**config.mk**
```make
export PLATFORM = asap7
export DESIGN_NAME = trap_ctrl
export DESIGN_NICKNAME = d
export VERILOG_FILES = /design/src/rtl/trap_ctrl.sv
export SDC_FILE = /design/constraint.sdc
export NUM_CORES = 1
export LEC_CHECK = 0
export BUFFER_PORTS_ARGS = -buffer_cell BUFx3_ASAP7_75t_R
export CORE_ASPECT_RATIO = 1.75
export CORE_MARGIN = 1.2
export CORE_UTILIZATION = 40
export CORNER = BC
export DETAILED_ROUTE_END_ITERATION = 10
export PLACE_DENSITY = 0.76
export SYNTH_ARGS = -nofsm -noshare
export SYNTH_HDL_FRONTEND = slang
export SYNTH_SLANG_ARGS = --single-unit
```
**constraint.sdc**
```tcl
# times in ps, capacitances in fF
create_clock -name clk -period 460 [get_ports clk]
set_input_delay 138 -clock clk [delete_from_list [all_inputs] [get_ports clk]]
set_output_delay 138 -clock clk [all_outputs]
set_load 2 [all_outputs]
```
**src/rtl/trap_ctrl.sv**
```systemverilog
// Commit-stage trap sequencer: picks one interrupt/exception/xret, waits for the
// LSU to drain, strobes the CSR file for one cycle, then flushes and redirects fetch.
module trap_ctrl #(
    parameter int XLEN = 32
) (
    input  logic            clk,
    input  logic            rst_n,
    input  logic            commit_valid,
    output logic            commit_ready,
    input  logic [XLEN-1:0] commit_pc,
    input  logic [XLEN-1:0] commit_tval,
    input  logic [14:0]     commit_except,
    input  logic [5:0]      irq_pending,
    input  logic [5:0]      irq_enable,
    input  logic            mstatus_mie,
    input  logic            mstatus_sie,
    input  logic [1:0]      priv,
    input  logic [15:0]     medeleg,
    input  logic [XLEN-1:0] mtvec,
    input  logic [XLEN-1:0] stvec,
    input  logic [XLEN-1:0] mepc,
    input  logic [XLEN-1:0] sepc,
    input  logic            lsu_idle,
    output logic            csr_trap_we,
    output logic            csr_xret_we,
    output logic            csr_to_s,
    output logic [XLEN-1:0] csr_cause,
    output logic [XLEN-1:0] csr_epc,
    output logic [XLEN-1:0] csr_tval,
    output logic            flush,
    output logic            redirect_valid,
    input  logic            redirect_ready,
    output logic [XLEN-1:0] redirect_pc,
    output logic            busy
);

    typedef enum logic [1:0] {
        S_IDLE     = 2'd0,
        S_DRAIN    = 2'd1,
        S_WRITE    = 2'd2,
        S_REDIRECT = 2'd3
    } state_t;

    state_t          state_r, state_s;
    logic [5:0]      irq_act_s;
    logic            irq_take_s, uret_alone_s, exc_any_s, xret_any_s, accept_s;
    logic [3:0]      irq_code_s, exc_code_s;
    logic [XLEN-1:0] exc_tval_s, mbase_s, sbase_s;
    logic [XLEN-1:0] sel_cause_s, sel_tval_s, sel_target_s;
    logic            sel_to_s_s, sel_xret_s;
    logic [XLEN-1:0] cause_r, epc_r, tval_r, target_r;
    logic            to_s_r, xret_r;
    logic            unused_s;

    // S-level interrupts never trap here and S never takes vectored traps.
    assign unused_s = &{1'b0, mstatus_sie, stvec[1:0]};

    assign irq_act_s    = irq_pending & irq_enable;
    assign irq_take_s   = (|irq_act_s) && ((priv != 2'd3) || mstatus_mie);
    assign uret_alone_s = commit_except[2] & ~commit_except[4] & ~commit_except[3];
    assign exc_any_s    = (|commit_except[14:5]) | (|commit_except[1:0]) | uret_alone_s;
    assign xret_any_s   = commit_except[4] | commit_except[3];
    assign accept_s     = (state_r == S_IDLE) && commit_valid && (irq_take_s || exc_any_s || xret_any_s);
    assign mbase_s      = {mtvec[XLEN-1:2], 2'b00};
    assign sbase_s      = {stvec[XLEN-1:2], 2'b00};

    // Fixed-priority interrupt code: mei > msi > mti > sei > ssi > sti.
    always_comb begin
        irq_code_s = 4'd0;
        if (irq_act_s[5])      irq_code_s = 4'd11;
        else if (irq_act_s[4]) irq_code_s = 4'd3;
        else if (irq_act_s[3]) irq_code_s = 4'd7;
        else if (irq_act_s[2]) irq_code_s = 4'd9;
        else if (irq_act_s[1]) irq_code_s = 4'd1;
        else if (irq_act_s[0]) irq_code_s = 4'd5;
        else                   irq_code_s = 4'd0;
    end

    // Fixed-priority exception cause and tval.
    always_comb begin
        exc_code_s = 4'd0;
        exc_tval_s = commit_tval;
        if (commit_except[0])       begin exc_code_s = 4'd3;  exc_tval_s = commit_pc; end
        else if (commit_except[13]) exc_code_s = 4'd12;
        else if (commit_except[14]) exc_code_s = 4'd1;
        else if (commit_except[1])  exc_code_s = 4'd2;
        else if (commit_except[8])  exc_code_s = 4'd0;
        else if (commit_except[5])  begin exc_code_s = 4'd8 + {2'b00, priv}; exc_tval_s = '0; end
        else if (commit_except[6])  exc_code_s = 4'd6;
        else if (commit_except[7])  exc_code_s = 4'd4;
        else if (commit_except[9])  exc_code_s = 4'd15;
        else if (commit_except[11]) exc_code_s = 4'd13;
        else if (commit_except[10]) exc_code_s = 4'd7;
        else if (commit_except[12]) exc_code_s = 4'd5;
        else if (uret_alone_s)      begin exc_code_s = 4'd2;  exc_tval_s = '0; end
        else                        begin exc_code_s = 4'd0;  exc_tval_s = '0; end
    end

    // Interrupt beats exception, exception beats xret, mret beats sret.
    always_comb begin
        sel_cause_s  = '0;
        sel_tval_s   = '0;
        sel_target_s = '0;
        sel_to_s_s   = 1'b0;
        sel_xret_s   = 1'b0;
        if (irq_take_s) begin
            sel_cause_s[XLEN-1] = 1'b1;
            sel_cause_s[3:0]    = irq_code_s;
            if (mtvec[1:0] == 2'b01)
                sel_target_s = mbase_s + {{(XLEN-6){1'b0}}, irq_code_s, 2'b00};
            else
                sel_target_s = mbase_s;
        end else if (exc_any_s) begin
            sel_cause_s[3:0] = exc_code_s;
            sel_tval_s       = exc_tval_s;
            sel_to_s_s       = (priv != 2'd3) && medeleg[exc_code_s];
            sel_target_s     = sel_to_s_s ? sbase_s : mbase_s;
        end else if (commit_except[4]) begin
            sel_xret_s   = 1'b1;
            sel_target_s = mepc;
        end else if (commit_except[3]) begin
            sel_xret_s   = 1'b1;
            sel_to_s_s   = 1'b1;
            sel_target_s = sepc;
        end else begin
            sel_xret_s = 1'b0;
        end
    end

    // Next-state logic.
    always_comb begin
        state_s = state_r;
        case (state_r)
            S_IDLE:     if (accept_s) state_s = S_DRAIN; else state_s = S_IDLE;
            S_DRAIN:    if (lsu_idle) state_s = S_WRITE; else state_s = S_DRAIN;
            S_WRITE:    state_s = S_REDIRECT;
            S_REDIRECT: if (redirect_ready) state_s = S_IDLE; else state_s = S_REDIRECT;
            default:    state_s = S_IDLE;
        endcase
    end

    // State register and trap record captured at accept.
    always_ff @(posedge clk or negedge rst_n) begin
        if (!rst_n) begin
            state_r  <= S_IDLE;
            cause_r  <= '0;
            epc_r    <= '0;
            tval_r   <= '0;
            target_r <= '0;
            to_s_r   <= 1'b0;
            xret_r   <= 1'b0;
        end else begin
            state_r <= state_s;
            if (accept_s) begin
                cause_r  <= sel_cause_s;
                epc_r    <= commit_pc;
                tval_r   <= sel_tval_s;
                target_r <= sel_target_s;
                to_s_r   <= sel_to_s_s;
                xret_r   <= sel_xret_s;
            end
        end
    end

    // Outputs are registered from the next state so they line up with it.
    always_ff @(posedge clk or negedge rst_n) begin
        if (!rst_n) begin
            commit_ready   <= 1'b1;
            busy           <= 1'b0;
            csr_trap_we    <= 1'b0;
            csr_xret_we    <= 1'b0;
            csr_to_s       <= 1'b0;
            csr_cause      <= '0;
            csr_epc        <= '0;
            csr_tval       <= '0;
            flush          <= 1'b0;
            redirect_valid <= 1'b0;
            redirect_pc    <= '0;
        end else begin
            commit_ready   <= (state_s == S_IDLE);
            busy           <= (state_s != S_IDLE);
            csr_trap_we    <= (state_s == S_WRITE) && !xret_r;
            csr_xret_we    <= (state_s == S_WRITE) && xret_r;
            csr_to_s       <= (state_s == S_WRITE) && to_s_r;
            csr_cause      <= (state_s == S_WRITE) ? cause_r : '0;
            csr_epc        <= (state_s == S_WRITE) ? epc_r : '0;
            csr_tval       <= (state_s == S_WRITE) ? tval_r : '0;
            flush          <= (state_s == S_REDIRECT);
            redirect_valid <= (state_s == S_REDIRECT);
            redirect_pc    <= (state_s == S_REDIRECT) ? target_r : '0;
        end
    end

endmodule

```
======== After elaboration in Yosys (flattened, before gate mapping) ========
Cells that the tools add are included.
storage, ports and cells
  register bits ........................... 239
  input port bits ......................... 244
  output and inout bits ................... 135
  word-level logic and storage cells ...... 111
cells by class
  add/sub/neg operators ................... 2
  $lt $le $gt $ge ......................... 1
  eq/ne operators ......................... 7
  muxes and demuxes ....................... 59
  bitwise gates (word level) .............. 8
  reduce and logical (&&, ||, !) cells .... 17
operators with widths
  kind                                                         count
  two-way mux 32 bit                                           24
  two-way mux 4 bit                                            16
  adder 32 x 6 -> 32 bit                                       1
  two-way mux 3 bit                                            4
  two-way mux 1 bit                                            10
  OR reduction 10 bit                                          1
  == test 2 bit (second input constant)                        4
  case mux 2 bit (4 select lines)                              1
  logical AND 1 bit                                            7
  AND 6 bit                                                    1
  two-way mux 2 bit                                            3
  OR reduction 6 bit                                           1
  less-than comparator 4 x 5 -> 1 bit (second input constant)  1
  adder 4 x 2 -> 4 bit (first input constant)                  1
  binary-select mux 1 bit (select 4 bit)                       1
  == test 2 x 1 -> 1 bit (second input constant)               2
  logical NOT 2 bit                                            2
  logical OR 1 bit                                             3
  OR 1 bit                                                     3
  AND 1 bit                                                    2
  inequality test 2 bit (second input constant)                1
  inverter 1 bit                                               2
  nonzero test 2 bit                                           1
  OR reduction 2 bit                                           1
  logical NOT 1 bit                                            1

======== Logic depth before layout (Yosys ltp) ========
Gate-level depths: netlist of the first run.
  depth in word-level cells ............... 22
  depth in mapped cells ................... 13
  mapped depth without buffers ............ 13

======== Worst setup path after synthesis of the first run ========
OpenSTA, ideal clock, no wires.
  kind .................................... input to register
  from .................................... input port irq_enable[3]
  to ...................................... register target_r[26]
  data arrival time ....................... 431.1 ps
  data required time ...................... 445.3 ps
  setup slack ............................. 14.1 ps
  cell stages on the path ................. 13
  buffers on the path ..................... 0
  path through ............................ AO222x2 OR2x2 NAND2x1 FAx1 AO32x1 AO31x2 AO31x2 AND4x1 AND2x2 AND5x1 XOR2x2 OA31x2 OA31x2
on the way
  longest elaborated chain between the ends .. 7
  elaborated cells between the ends (all ways) .. 12
  classes of those cells .................. 1 x add/sub; 5 x mux; 1 x bitwise; 5 x reduce/logical
RTL lines
  element                 line  text
  start: declaration      14    input logic [5:0] irq_enable,
  AND 6 bit (*)           58    assign irq_act_s = irq_pending & irq_enable;
  two-way mux 4 bit       72    else if (irq_act_s[3]) irq_code_s = 4'd7;
  two-way mux 4 bit       71    else if (irq_act_s[4]) irq_code_s = 4'd3;
  two-way mux 4 bit       70    if (irq_act_s[5]) irq_code_s = 4'd11;
  adder 32 x 6 -> 32 bit  110   sel_target_s = mbase_s + {{(XLEN-6){1'b0}}, irq_code_s, 2'b00};
  two-way mux 32 bit      109   if (mtvec[1:0] == 2'b01)
  two-way mux 32 bit      106   if (irq_take_s) begin
  end signal: assignment  158   target_r <= sel_target_s;
  end: declaration        51    logic [XLEN-1:0] cause_r, epc_r, tval_r, target_r;
Mark *: on every way between the ends. The rest lies on a longest branch, timed or not.
A chain may end at the register's enable or synchronous reset.

======== Worst setup path after layout of the first run ========
  from .................................... input port commit_except[11]
  to ...................................... register target_r[27]
on the way
  longest elaborated chain between the ends .. 16
  elaborated cells between the ends (all ways) .. 22
  classes of those cells .................. 15 x mux; 2 x bitwise; 5 x reduce/logical
RTL lines
  element                                  line  text
  start: declaration                       12    input logic [14:0] commit_except,
  two-way mux 4 bit                        92    else if (commit_except[11]) exc_code_s = 4'd13;
  two-way mux 4 bit                        91    else if (commit_except[9]) exc_code_s = 4'd15;
  two-way mux 4 bit                        90    else if (commit_except[7]) exc_code_s = 4'd4;
  two-way mux 4 bit                        89    else if (commit_except[6]) exc_code_s = 4'd6;
  two-way mux 4 bit                        88    else if (commit_except[5]) begin exc_code_s = 4'd8 + {2'b00, priv}; exc_tval_s = '0; end
  two-way mux 4 bit                        87    else if (commit_except[8]) exc_code_s = 4'd0;
  two-way mux 4 bit                        86    else if (commit_except[1]) exc_code_s = 4'd2;
  two-way mux 4 bit                        85    else if (commit_except[14]) exc_code_s = 4'd1;
  two-way mux 4 bit                        84    else if (commit_except[13]) exc_code_s = 4'd12;
  two-way mux 4 bit                        83    if (commit_except[0]) begin exc_code_s = 4'd3; exc_tval_s = commit_pc; end
  binary-select mux 1 bit (select 4 bit)   116   sel_to_s_s = (priv != 2'd3) && medeleg[exc_code_s];
  two-way mux 1 bit (not written as such)  116
  logical AND 1 bit                        116
  two-way mux 32 bit                       117   sel_target_s = sel_to_s_s ? sbase_s : mbase_s;
  two-way mux 32 bit                       113   end else if (exc_any_s) begin
  two-way mux 32 bit                       106
Parallel ways exist; a longest one is shown, timed or not. The select of a mux whose other input is x is not followed.

==> out/metrics.json, run 1 <==
{
  "status": {
    "status": "finished clean"
  },
  "sta": {
    "rsz_0062_raised_after_global_routing": "no",
    "timing.final.hold_violations": 0,
    "final_min_period_over_clock_period_pct": 85.5,
    "fin_worst_skew_ps": 4.86,
    "max_clock_freq_mhz": 2540,
    "report.final.slew_viol_count": 0,
    "worst-slew-pin-transition_ps": 295,
    "fin_crit_ps": 393,
    "report.final.setup_viol": 0,
    "totalNegativeSetupSlack_ps": 0,
    "max_slew_margin_pct": 7.88
  },
  "synthesis": {
    "synth.yosys.warnings": 1,
    "yosysSeqAreaShare_pct": 47.8,
    "synth_cell_types": 46,
    "syn-instance-count": 1152,
    "asyncSetResetFlopFracSynth_pct": 100,
    "synth_top_flop_cell": "DFFASRHQNx1",
    "postSynthRegisterBits": 212,
    "synthesis.area_um2": 168,
    "synth_area_per_cell_um2": 0.146
  },
  "clock_tree": {
    "clock_latency_ps": 60,
    "number_of_buffers_created_by_cts": 12,
    "post_cts_hold_buffer_count": 0,
    "path_clk_slew_ps": 15,
    "root_buffer_cell": "BUFx8",
    "clock-sinks": 212,
    "max-clock-path-buffers": 3,
    "cts_tree": "done",
    "h-tree-depth": 1,
    "post_cts.repair.setup_buffers": 0,
    "post_cts.resized_instances": 0
  },
  "hold_path": {
    "hp-start": "epc_r[4]$_DFFE_PN0P_",
    "min_path_cells": 1,
    "hold_path_end": "csr_epc[4]$_DFF_PN0_",
    "worst_hold_check_path_type": "reg2reg"
  },
  "route": {
    "detailroute.via_count": 12808,
    "vias_per_cell": 6.83,
    "first_iter_violations": 333,
    "drc_errors": 0,
    "detail_route.wl_per_cell_um": 2.41,
    "route.antenna.remaining_nets": 0,
    "detail_route.wirelength_um": 4510,
    "drt_pass1_iterations": 4
  },
  "final_layout": {
    "commonest_non_fill_non_tap_cell_in_the_layout": "BUFx3",
    "num_antenna_cells": 0,
    "drive_gt1_share_pct": 32.2,
    "layout.cells.most_common_list": "369 x BUFx3, 212 x DFFASRHQNx1, 212 x TIEHIx1",
    "finalNetCount": 1918,
    "area_growth_syn_to_layout_pct": 27.3,
    "finalCoreUtilization_pct": 51.8
  },
  "floorplan": {
    "ioPinCount": 379,
    "die-area_um2": 528,
    "die_height_um": 29.5,
    "area_of_the_core_region_um2": 413,
    "fp-row-count": 99,
    "initial_core_util_pct": 40.7,
    "die_width_um": 17.9
  },
  "power": {
    "power_density_nw_per_um2": 12200,
    "share_seq_of_total_power_pct": 40.7,
    "power.switching_fraction_pct": 35.3,
    "leakage_uw": 0.101,
    "internal-power_uw": 1690,
    "p_switching_uw": 926,
    "share_comb_of_total_power_pct": 40.2,
    "power_frac_clock_pct": 19.1,
    "max-vdd-ir-drop_uv": 5400
  },
  "global_route": {
    "grt_first_pass_wirelength_um": 6860,
    "grt_overflow_total": 0,
    "via_count_of_the_first_global_routing_pass": 12255,
    "grt_start_max_net_pins": 84,
    "grt_usage_pct": 10.2
  },
  "setup_path": {
    "timing.reg2reg.setup_slack_ps": 187,
    "worst-r2r-cell-count": 4,
    "worstPathArrival_ps": 437,
    "crit_path_max_fanout": 26,
    "required_time_worst_endpoint_ps": 504,
    "reg2reg_to": "csr_epc[29]$_DFF_PN0_",
    "setup.worst_path.start_class": "input pin",
    "critPathKind": "in2reg",
    "timing.critical_path.from": "commit_except[11]",
    "crit-reg2reg-launch": "state_r[0]$_DFF_PN0_",
    "end_kind": "flop"
  },
  "placement": {
    "numPortBuffers": 348,
    "gpl.final_weighted_congestion": 0.570,
    "detailed_place_hpwl_um": 3600
  },
  "run": {
    "cap_violations": 0
  }
}
-- cell usage after synthesis, drive strengths merged (4+ instances only) --
master | number | share of area [%]
AO32 | 7 | 0.49
OR3 | 4 | 0.22
OAI21 | 12 | 0.83
AND3 | 122 | 6.4
AO31 | 4 | 0.56
INV | 176 | 4.6
OR2 | 15 | 0.78
AND5 | 11 | 0.76
AO222 | 8 | 0.83
AO21 | 95 | 5.0
AOI221 | 6 | 0.73
OR4 | 4 | 0.24
AND2 | 21 | 1.1
NOR2 | 118 | 6.1
DFFASRHQN | 212 | 48
AO211 | 4 | 0.56
BUF | 105 | 4.9
NAND2 | 27 | 1.4
AO22 | 34 | 2.7
XNOR2 | 17 | 1.6
OA211 | 20 | 1.4
AOI21 | 12 | 0.83
OA31 | 16 | 2.1
OA21 | 21 | 1.3
AOI22 | 13 | 1.1
AND4 | 10 | 0.61
XOR2 | 7 | 0.67
AO221 | 33 | 2.9
-- layout make-up --
type / instances / area (µm²)
inverter: 176 / 7.70
clock buffer: 17 / 4.18
sequential: 212 / 80.4
tie: 239 / 10.5
fill: 2065 / 199
multi-input combinational: 657 / 71.7
timing repair buffer: 374 / 33.0
clock inverter: 3 / 0.773
tap: 198 / 5.77
-- cell families (layout without fill, tap and decap cells) --
group / Yosys count / count (layout) / share of synthesized area [%]
flops: 212 / 212 / 47.8
buf+inv: 281 / 570 / 9.49
simple gates: 336 / 336 / 18.0
xor+xnor: 24 / 24 / 2.29
other cells: 2 / 239 / 0.0521
compound gates: 292 / 292 / 21.8
fa+ha+maj: 5 / 5 / 0.477
-- worst max-delay path by stage --
| stage | end | slack, ps |
|---|---|---|
| 4_1_cts | target_r[26]$_DFFE_PN0P_ | 72 |
| 3_3_place_gp | target_r[26]$_DFFE_PN0P_ | 11 |
| 5_1_grt | target_r[26]$_DFFE_PN0P_ | 66 |
| 2_1_floorplan | target_r[26]$_DFFE_PN0P_ | 14 |
| 6_report | target_r[27]$_DFFE_PN0P_ | 67 |
| 3_5_place_dp | target_r[26]$_DFFE_PN0P_ | 9 |
-- power groups by stage --
stage	Sequential [µW]	Combinational, µW	Clock (µW)
final	1070	1050	499
after global routing	1080	1110	522
after CTS	1070	1060	505
after detailed placement	1080	1060	0
after global placement	1080	1040	0
after floorplan	1060	766	0
-- stage by stage --
stage | area [µm²] | instances | power [µW] | hold slack [ps] | worst slack (ps)
floorplan | 178 | 1389 | 1830 | 38.2 | 14.1
global placement | 209 | 1856 | 2120 | 39.5 | 11.4
detailed placement | 209 | 1856 | 2140 | 39.7 | 8.69
CTS | 214 | 1876 | 2630 | 38.1 | 71.6
global route | 214 | 1876 | 2710 | 37.4 | 65.6
finish | 214 | 1876 | 2620 | 38.2 | 66.8
-- state kept, by name (all words and copies together), names as in the netlist, 2 cells and up --
signal / flops
csr_cause: 5
target_r: 32
csr_tval: 32
tval_r: 32
state_r: 2
epc_r: 32
csr_epc: 32
cause_r: 5
redirect_pc: 32
-- layer usage --
metal | global-route usage [%] | wire [µm] | vias to the layer above
M1 | - | - | 4678
M2 | 20.3 | 1440 | 6993
M3 | 21.9 | 2260 | 982
M4 | 4.88 | 638 | 151
M5 | 2.73 | 179 | 4
M6 | 0 | 1 | 0
M7 | 0 | 0 | -
-- critical path, cell delays in order --
cell      delay (ps)
BUFx3             12
OR4x1             37
AOI221x1          39
OAI21x1           20
OR4x1             30
AND5x1            22
AO21x2            32
NAND2x2           45
AND3x1            25
OA31x2            22
(Power assumes the default switching activity.)
==> run 2, diff against run 1 <==
--- a/config.mk
+++ b/config.mk
@@ -12,6 +12,7 @@
 export CORNER = BC
 export DETAILED_ROUTE_END_ITERATION = 10
 export PLACE_DENSITY = 0.76
+export RECOVER_POWER = 50
 export SYNTH_ARGS = -nofsm -noshare
 export SYNTH_HDL_FRONTEND = slang
 export SYNTH_SLANG_ARGS = --single-unit
==> run 2 against run 1 <==
Against the previous run: largest power group unchanged; largest cell class unchanged; combinational power about the same; flip-flop and latch count unchanged; first-iteration DRC count decreased by 5.1%; register-to-register slack improved by 2 ps; the run now ends with slew limit unresolved; non-clock buffer count unchanged; core utilization about the same.
==> out/metrics.json, run 2 (synthesis results as in run 1) <==
{
  "status": {
    "status": "finished, violations left",
    "failed_checks": "slew limit"
  },
  "sta": {
    "fin_worst_skew_ps": 4.94,
    "report.final.slew_viol_count": 49,
    "max_clock_freq_mhz": 2560,
    "timing.final.hold_violations": 0,
    "fin_crit_ps": 391,
    "worst-slew-pin-transition_ps": 365,
    "worst_hold_slack_ps": 37.8,
    "rsz_0062_raised_after_global_routing": "no",
    "totalNegativeSetupSlack_ps": 0,
    "report.final.setup_viol": 0,
    "final_min_period_over_clock_period_pct": 85.0,
    "max_slew_margin_pct": -13.9
  },
  "clock_tree": {
    "number_of_buffers_created_by_cts": 12,
    "h-tree-depth": 1,
    "root_buffer_cell": "BUFx8",
    "post_cts_hold_buffer_count": 0,
    "post_cts.repair.setup_buffers": 0,
    "max-clock-path-buffers": 3,
    "cts_tree": "done",
    "clock-sinks": 212,
    "path_clk_slew_ps": 16,
    "post_cts.resized_instances": 0,
    "clock_latency_ps": 60
  },
  "run": {
    "cap_violations": 0
  },
  "floorplan": {
    "initial_core_util_pct": 40.7,
    "die-area_um2": 528,
    "die_height_um": 29.5,
    "ioPinCount": 379,
    "area_of_the_core_region_um2": 413,
    "fp-row-count": 99,
    "die_width_um": 17.9
  },
  "power": {
    "leakage_uw": 0.101,
    "power_density_nw_per_um2": 12200,
    "max-vdd-ir-drop_uv": 5390
  },
  "hold_path": {
    "hp-start": "epc_r[4]$_DFFE_PN0P_",
    "worst_hold_check_path_type": "reg2reg"
  },
  "final_layout": {
    "fill_cells": 2069,
    "drive_gt1_share_pct": 32.2,
    "layout.cells.most_common_list": "362 x BUFx3, 212 x DFFASRHQNx1, 212 x TIEHIx1",
    "commonest_non_fill_non_tap_cell_in_the_layout": "BUFx3",
    "finalNetCount": 1918,
    "area_growth_syn_to_layout_pct": 27.2,
    "num_antenna_cells": 0
  },
  "route": {
    "routedLengthm2_um": 1440,
    "drt_pass1_iterations": 4,
    "detail_route.wirelength_um": 4510,
    "first_iter_violations": 316,
    "drc_errors": 0,
    "m4WireLength_um": 635,
    "route.antenna.remaining_nets": 0,
    "m3_length_um": 2260,
    "detailroute.via_count": 12787,
    "detail_route.wl_per_cell_um": 2.41,
    "vias_per_cell": 6.82
  },
  "setup_path": {
    "timing.critical_path.from": "irq_pending[5]",
    "critical_path.n_buffers_inverters": 1,
    "worstPathArrival_ps": 437,
    "critPathKind": "in2reg",
    "timing.reg2reg.setup_slack_ps": 188,
    "critical_path_slowest_stage_cell": "AND4x1",
    "crit_path_max_fanout": 4,
    "crit-reg2reg-launch": "state_r[0]$_DFF_PN0_",
    "setup.worst_path.start_class": "input pin",
    "critPathMaxStageDelay_ps": 32,
    "required_time_worst_endpoint_ps": 506,
    "path_cells": "BUFx3, AO222x2, OR2x2, NAND2x1, FAx1, AO32x1, AO31x2, AO31x2, AND4x1, AND2x2, AND5x1, XOR2x2, OA31x2, OA31x2",
    "critical_path.top_delay_family": "compound AO/OA/AOI/OAI gates",
    "end_kind": "flop"
  },
  "global_route": {
    "grt_start_max_net_pins": 84,
    "via_count_of_the_first_global_routing_pass": 12255,
    "grt_usage_pct": 10.2,
    "grt_overflow_total": 0,
    "grt_first_pass_wirelength_um": 6860
  },
  "placement": {
    "detailed_place_hpwl_um": 3600,
    "gpl.final_weighted_congestion": 0.570,
    "numPortBuffers": 348
  }
}
run 2: changes by cell type in the layout (fill, tap and decap cells not counted):
cell	before	now
BUFx4	1	0
BUFx2	3	12
BUFx6f	4	3
BUFx3	369	362
run 2: cell type report:
| class | count | area [µm²] | share of cell area [%] |
|---|---|---|---|
| inverter | 176 | 7.70 | 3.60 |
| multi-input combinational | 657 | 71.7 | 33.5 |
| clock inverter | 3 | 0.773 | 0.362 |
| clock buffer | 17 | 4.18 | 1.96 |
| sequential | 212 | 80.4 | 37.6 |
| tie | 239 | 10.5 | 4.89 |
| tap | 198 | 5.77 | 2.70 |
| timing repair buffer | 374 | 32.8 | 15.3 |
run 2: power breakdown:
group	internal, µW	total [µW]	switching [µW]
sequential	927	1070	139
clock	257	499	242
combinational	509	1050	543
run 2: metal layers:
| metal | vias up | GRT usage (%) | part of all wire, % |
|---|---|---|---|
| M1 | 4678 | - | - |
| M2 | 7011 | 20.3 | 32 |
| M3 | 945 | 21.9 | 50 |
| M4 | 149 | 4.88 | 14 |
| M5 | 4 | 2.73 | 3.9 |
| M6 | 0 | 0 | 0 |
| M7 | - | 0 | 0 |
run 2: final timing paths:
path                                              to  cells after the start
max                         target_r[26]$_DFFE_PN0P_                     14
min                             csr_epc[4]$_DFF_PN0_                      1
max reg2reg                    csr_epc[29]$_DFF_PN0_                      4
min reg2reg                     csr_epc[4]$_DFF_PN0_                      1
max in group asynchronous       csr_epc[3]$_DFF_PN0_                      2
min in group asynchronous  redirect_pc[29]$_DFF_PN0_                      1
run 2: through the flow:
step	setup slack, ps	utilization (%)	area, µm²	total power (µW)	cells
3_5_place_dp	8.69	50.6	209	2140	1856
2_1_floorplan	14.1	-	178	1830	1389
4_1_cts	71.6	51.8	214	2630	1876
6_report	69.0	51.8	214	2620	1876
5_1_grt	65.6	51.8	214	2710	1876
3_3_place_gp	11.4	50.6	209	2120	1856
==> run 3, diff against run 2 <==
==> constraint.sdc (replaced) <==
# times in ps, capacitances in fF
create_clock -name clk -period 380 [get_ports clk]
set_input_delay 114 -clock clk [delete_from_list [all_inputs] [get_ports clk]]
set_output_delay 114 -clock clk [all_outputs]
set_load 2 [all_outputs]
==> run 3 against run 2 <==
Against the previous run: the run now ends clean; global-route usage shrank 0.33 points; total power up 21%; worst setup slack lost 46 ps; worst hold slack got worse by 0.36 ps; critical path type unchanged.
==> out/metrics.json, run 3 (synthesis results as in run 1) <==
{
  "status": {
    "status": "finished clean"
  },
  "route": {
    "detailroute.via_count": 12780,
    "drc_errors": 0,
    "drt_pass1_iterations": 4,
    "detail_route.wl_per_cell_um": 2.32,
    "route.antenna.remaining_nets": 0,
    "vias_per_cell": 6.69,
    "detail_route.wirelength_um": 4440,
    "first_iter_violations": 272
  },
  "sta": {
    "rsz_0062_raised_after_global_routing": "no",
    "postLayoutSetupSlackWorst_ps": 23.0,
    "timing.final.hold_violations": 0,
    "final_min_period_over_clock_period_pct": 94.0,
    "fin_worst_skew_ps": 4.40,
    "totalNegativeSetupSlack_ps": 0,
    "worst-slew-pin-transition_ps": 207,
    "max_clock_freq_mhz": 2800,
    "fin_crit_ps": 357,
    "report.final.slew_viol_count": 0,
    "max_slew_margin_pct": 35.4,
    "report.final.setup_viol": 0
  },
  "floorplan": {
    "die_width_um": 17.9,
    "die_height_um": 29.5,
    "die-area_um2": 528,
    "fp-row-count": 99,
    "area_of_the_core_region_um2": 413,
    "initial_core_util_pct": 40.7,
    "ioPinCount": 379
  },
  "setup_path": {
    "required_time_worst_endpoint_ps": 425,
    "critical_path.top_delay_family": "simple AND/OR/NAND/NOR gates",
    "path_cells": "BUFx3, OR4x1, BUFx3, OR4x1, OA31x2, BUFx24, BUFx16f, OR3x1, INVx1",
    "worst-r2r-cell-count": 6,
    "worstPathArrival_ps": 402,
    "critPathMaxStageDelay_ps": 40,
    "critPathKind": "in2reg",
    "crit_path_max_fanout": 78,
    "reg2reg_to": "tval_r[10]$_DFFE_PN0P_",
    "end_kind": "flop",
    "setup.worst_path.start_class": "input pin",
    "critical_path.n_buffers_inverters": 5,
    "critical_path_slowest_stage_cell": "OR4x1",
    "crit-reg2reg-launch": "state_r[1]$_DFF_PN0_",
    "timing.reg2reg.setup_slack_ps": 110
  },
  "placement": {
    "gpl.final_weighted_congestion": 0.555,
    "detailed_place_hpwl_um": 3520,
    "numPortBuffers": 348,
    "dpl-instance-area_um2": 213,
    "dp_worst_setup_slack_ps": -23.5
  },
  "final_layout": {
    "fin_area_um2": 217,
    "finalCoreUtilization_pct": 52.7,
    "finalNetCount": 1955,
    "commonest_non_fill_non_tap_cell_in_the_layout": "BUFx3",
    "num_antenna_cells": 0,
    "area_growth_syn_to_layout_pct": 29.4,
    "layout.cells.most_common_list": "390 x BUFx3, 212 x DFFASRHQNx1, 212 x TIEHIx1",
    "drive_gt1_share_pct": 33.6
  },
  "clock_tree": {
    "post_cts_hold_buffer_count": 0,
    "h-tree-depth": 1,
    "number_of_buffers_created_by_cts": 12,
    "cts_tree": "done",
    "path_clk_slew_ps": 16,
    "post_cts.resized_instances": 0,
    "max-clock-path-buffers": 3,
    "clock_latency_ps": 60,
    "post_cts.repair.setup_buffers": 0,
    "root_buffer_cell": "BUFx8",
    "clock-sinks": 212
  },
  "global_route": {
    "grt_start_max_net_pins": 101,
    "grt_first_pass_wirelength_um": 6670,
    "grt_usage_pct": 9.87,
    "grt_overflow_total": 0,
    "via_count_of_the_first_global_routing_pass": 12151
  },
  "power": {
    "power_density_nw_per_um2": 14600,
    "max-vdd-ir-drop_uv": 6900,
    "leakage_uw": 0.105
  },
  "run": {
    "cap_violations": 0
  },
  "hold_path": {
    "hold_path_end": "redirect_pc[4]$_DFF_PN0_",
    "min_path_cells": 1,
    "hp-start": "target_r[4]$_DFFE_PN0P_",
    "worst_hold_check_path_type": "reg2reg"
  }
}
run 3: cell types whose count changed in the layout (fill, tap and decap cells not counted):
cell	before	now
BUFx2	12	11
BUFx6f	3	10
BUFx8	3	4
BUFx3	362	390
BUFx16f	10	11
BUFx12	1	0
CKINVDCx6p67	2	1
BUFx24	0	1
run 3: area by class of cell:
class	instances	area, µm²
Clock inverter	2	0.423
Inverter	176	7.70
Fill cell	2102	195
Clock buffer	16	4.05
Multi-Input combinational cell	657	71.7
Tie cell	239	10.5
Sequential cell	212	80.4
Timing Repair Buffer	411	37.0
Tap cell	198	5.77
run 3: how the worst max path moves through the flow:
stage / from / end / slack, ps / depth (start not counted)
floorplan: irq_enable[3] / target_r[26]$_DFFE_PN0P_ / -30 / 13
global placement: irq_pending[3] / target_r[21]$_DFFE_PN0P_ / -23 / 15
detailed placement: irq_pending[3] / target_r[21]$_DFFE_PN0P_ / -24 / 15
CTS: irq_pending[3] / target_r[21]$_DFFE_PN0P_ / 39 / 15
global route: irq_pending[3] / target_r[21]$_DFFE_PN0P_ / 31 / 15
finish: commit_except[12] / commit_ready$_DFF_PN1_ / 23 / 9
run 3: power breakdown:
group          total, µW  switching (µW)  internal, µW
Sequential          1290             168          1120
Clock                585             287           299
Combinational       1300             658           643
run 3: layer usage:
layer | track usage, % | vias to the layer above | routed length [µm]
M5 | 2.58 | 0 | 174
M3 | 21.2 | 891 | 2220
M6 | 0 | 0 | 0
M2 | 19.6 | 6989 | 1460
M1 | - | 4750 | -
M4 | 4.84 | 150 | 588
M7 | 0 | - | 0
run 3: stage by stage:
stage               instances  power [µW]  hold WS, ps
floorplan                1389        2220         38.2
global placement         1892        2590         39.4
detailed placement       1892        2610         39.6
CTS                      1910        3180         37.3
global route             1911        3280         38.7
finish                   1911        3180         37.5
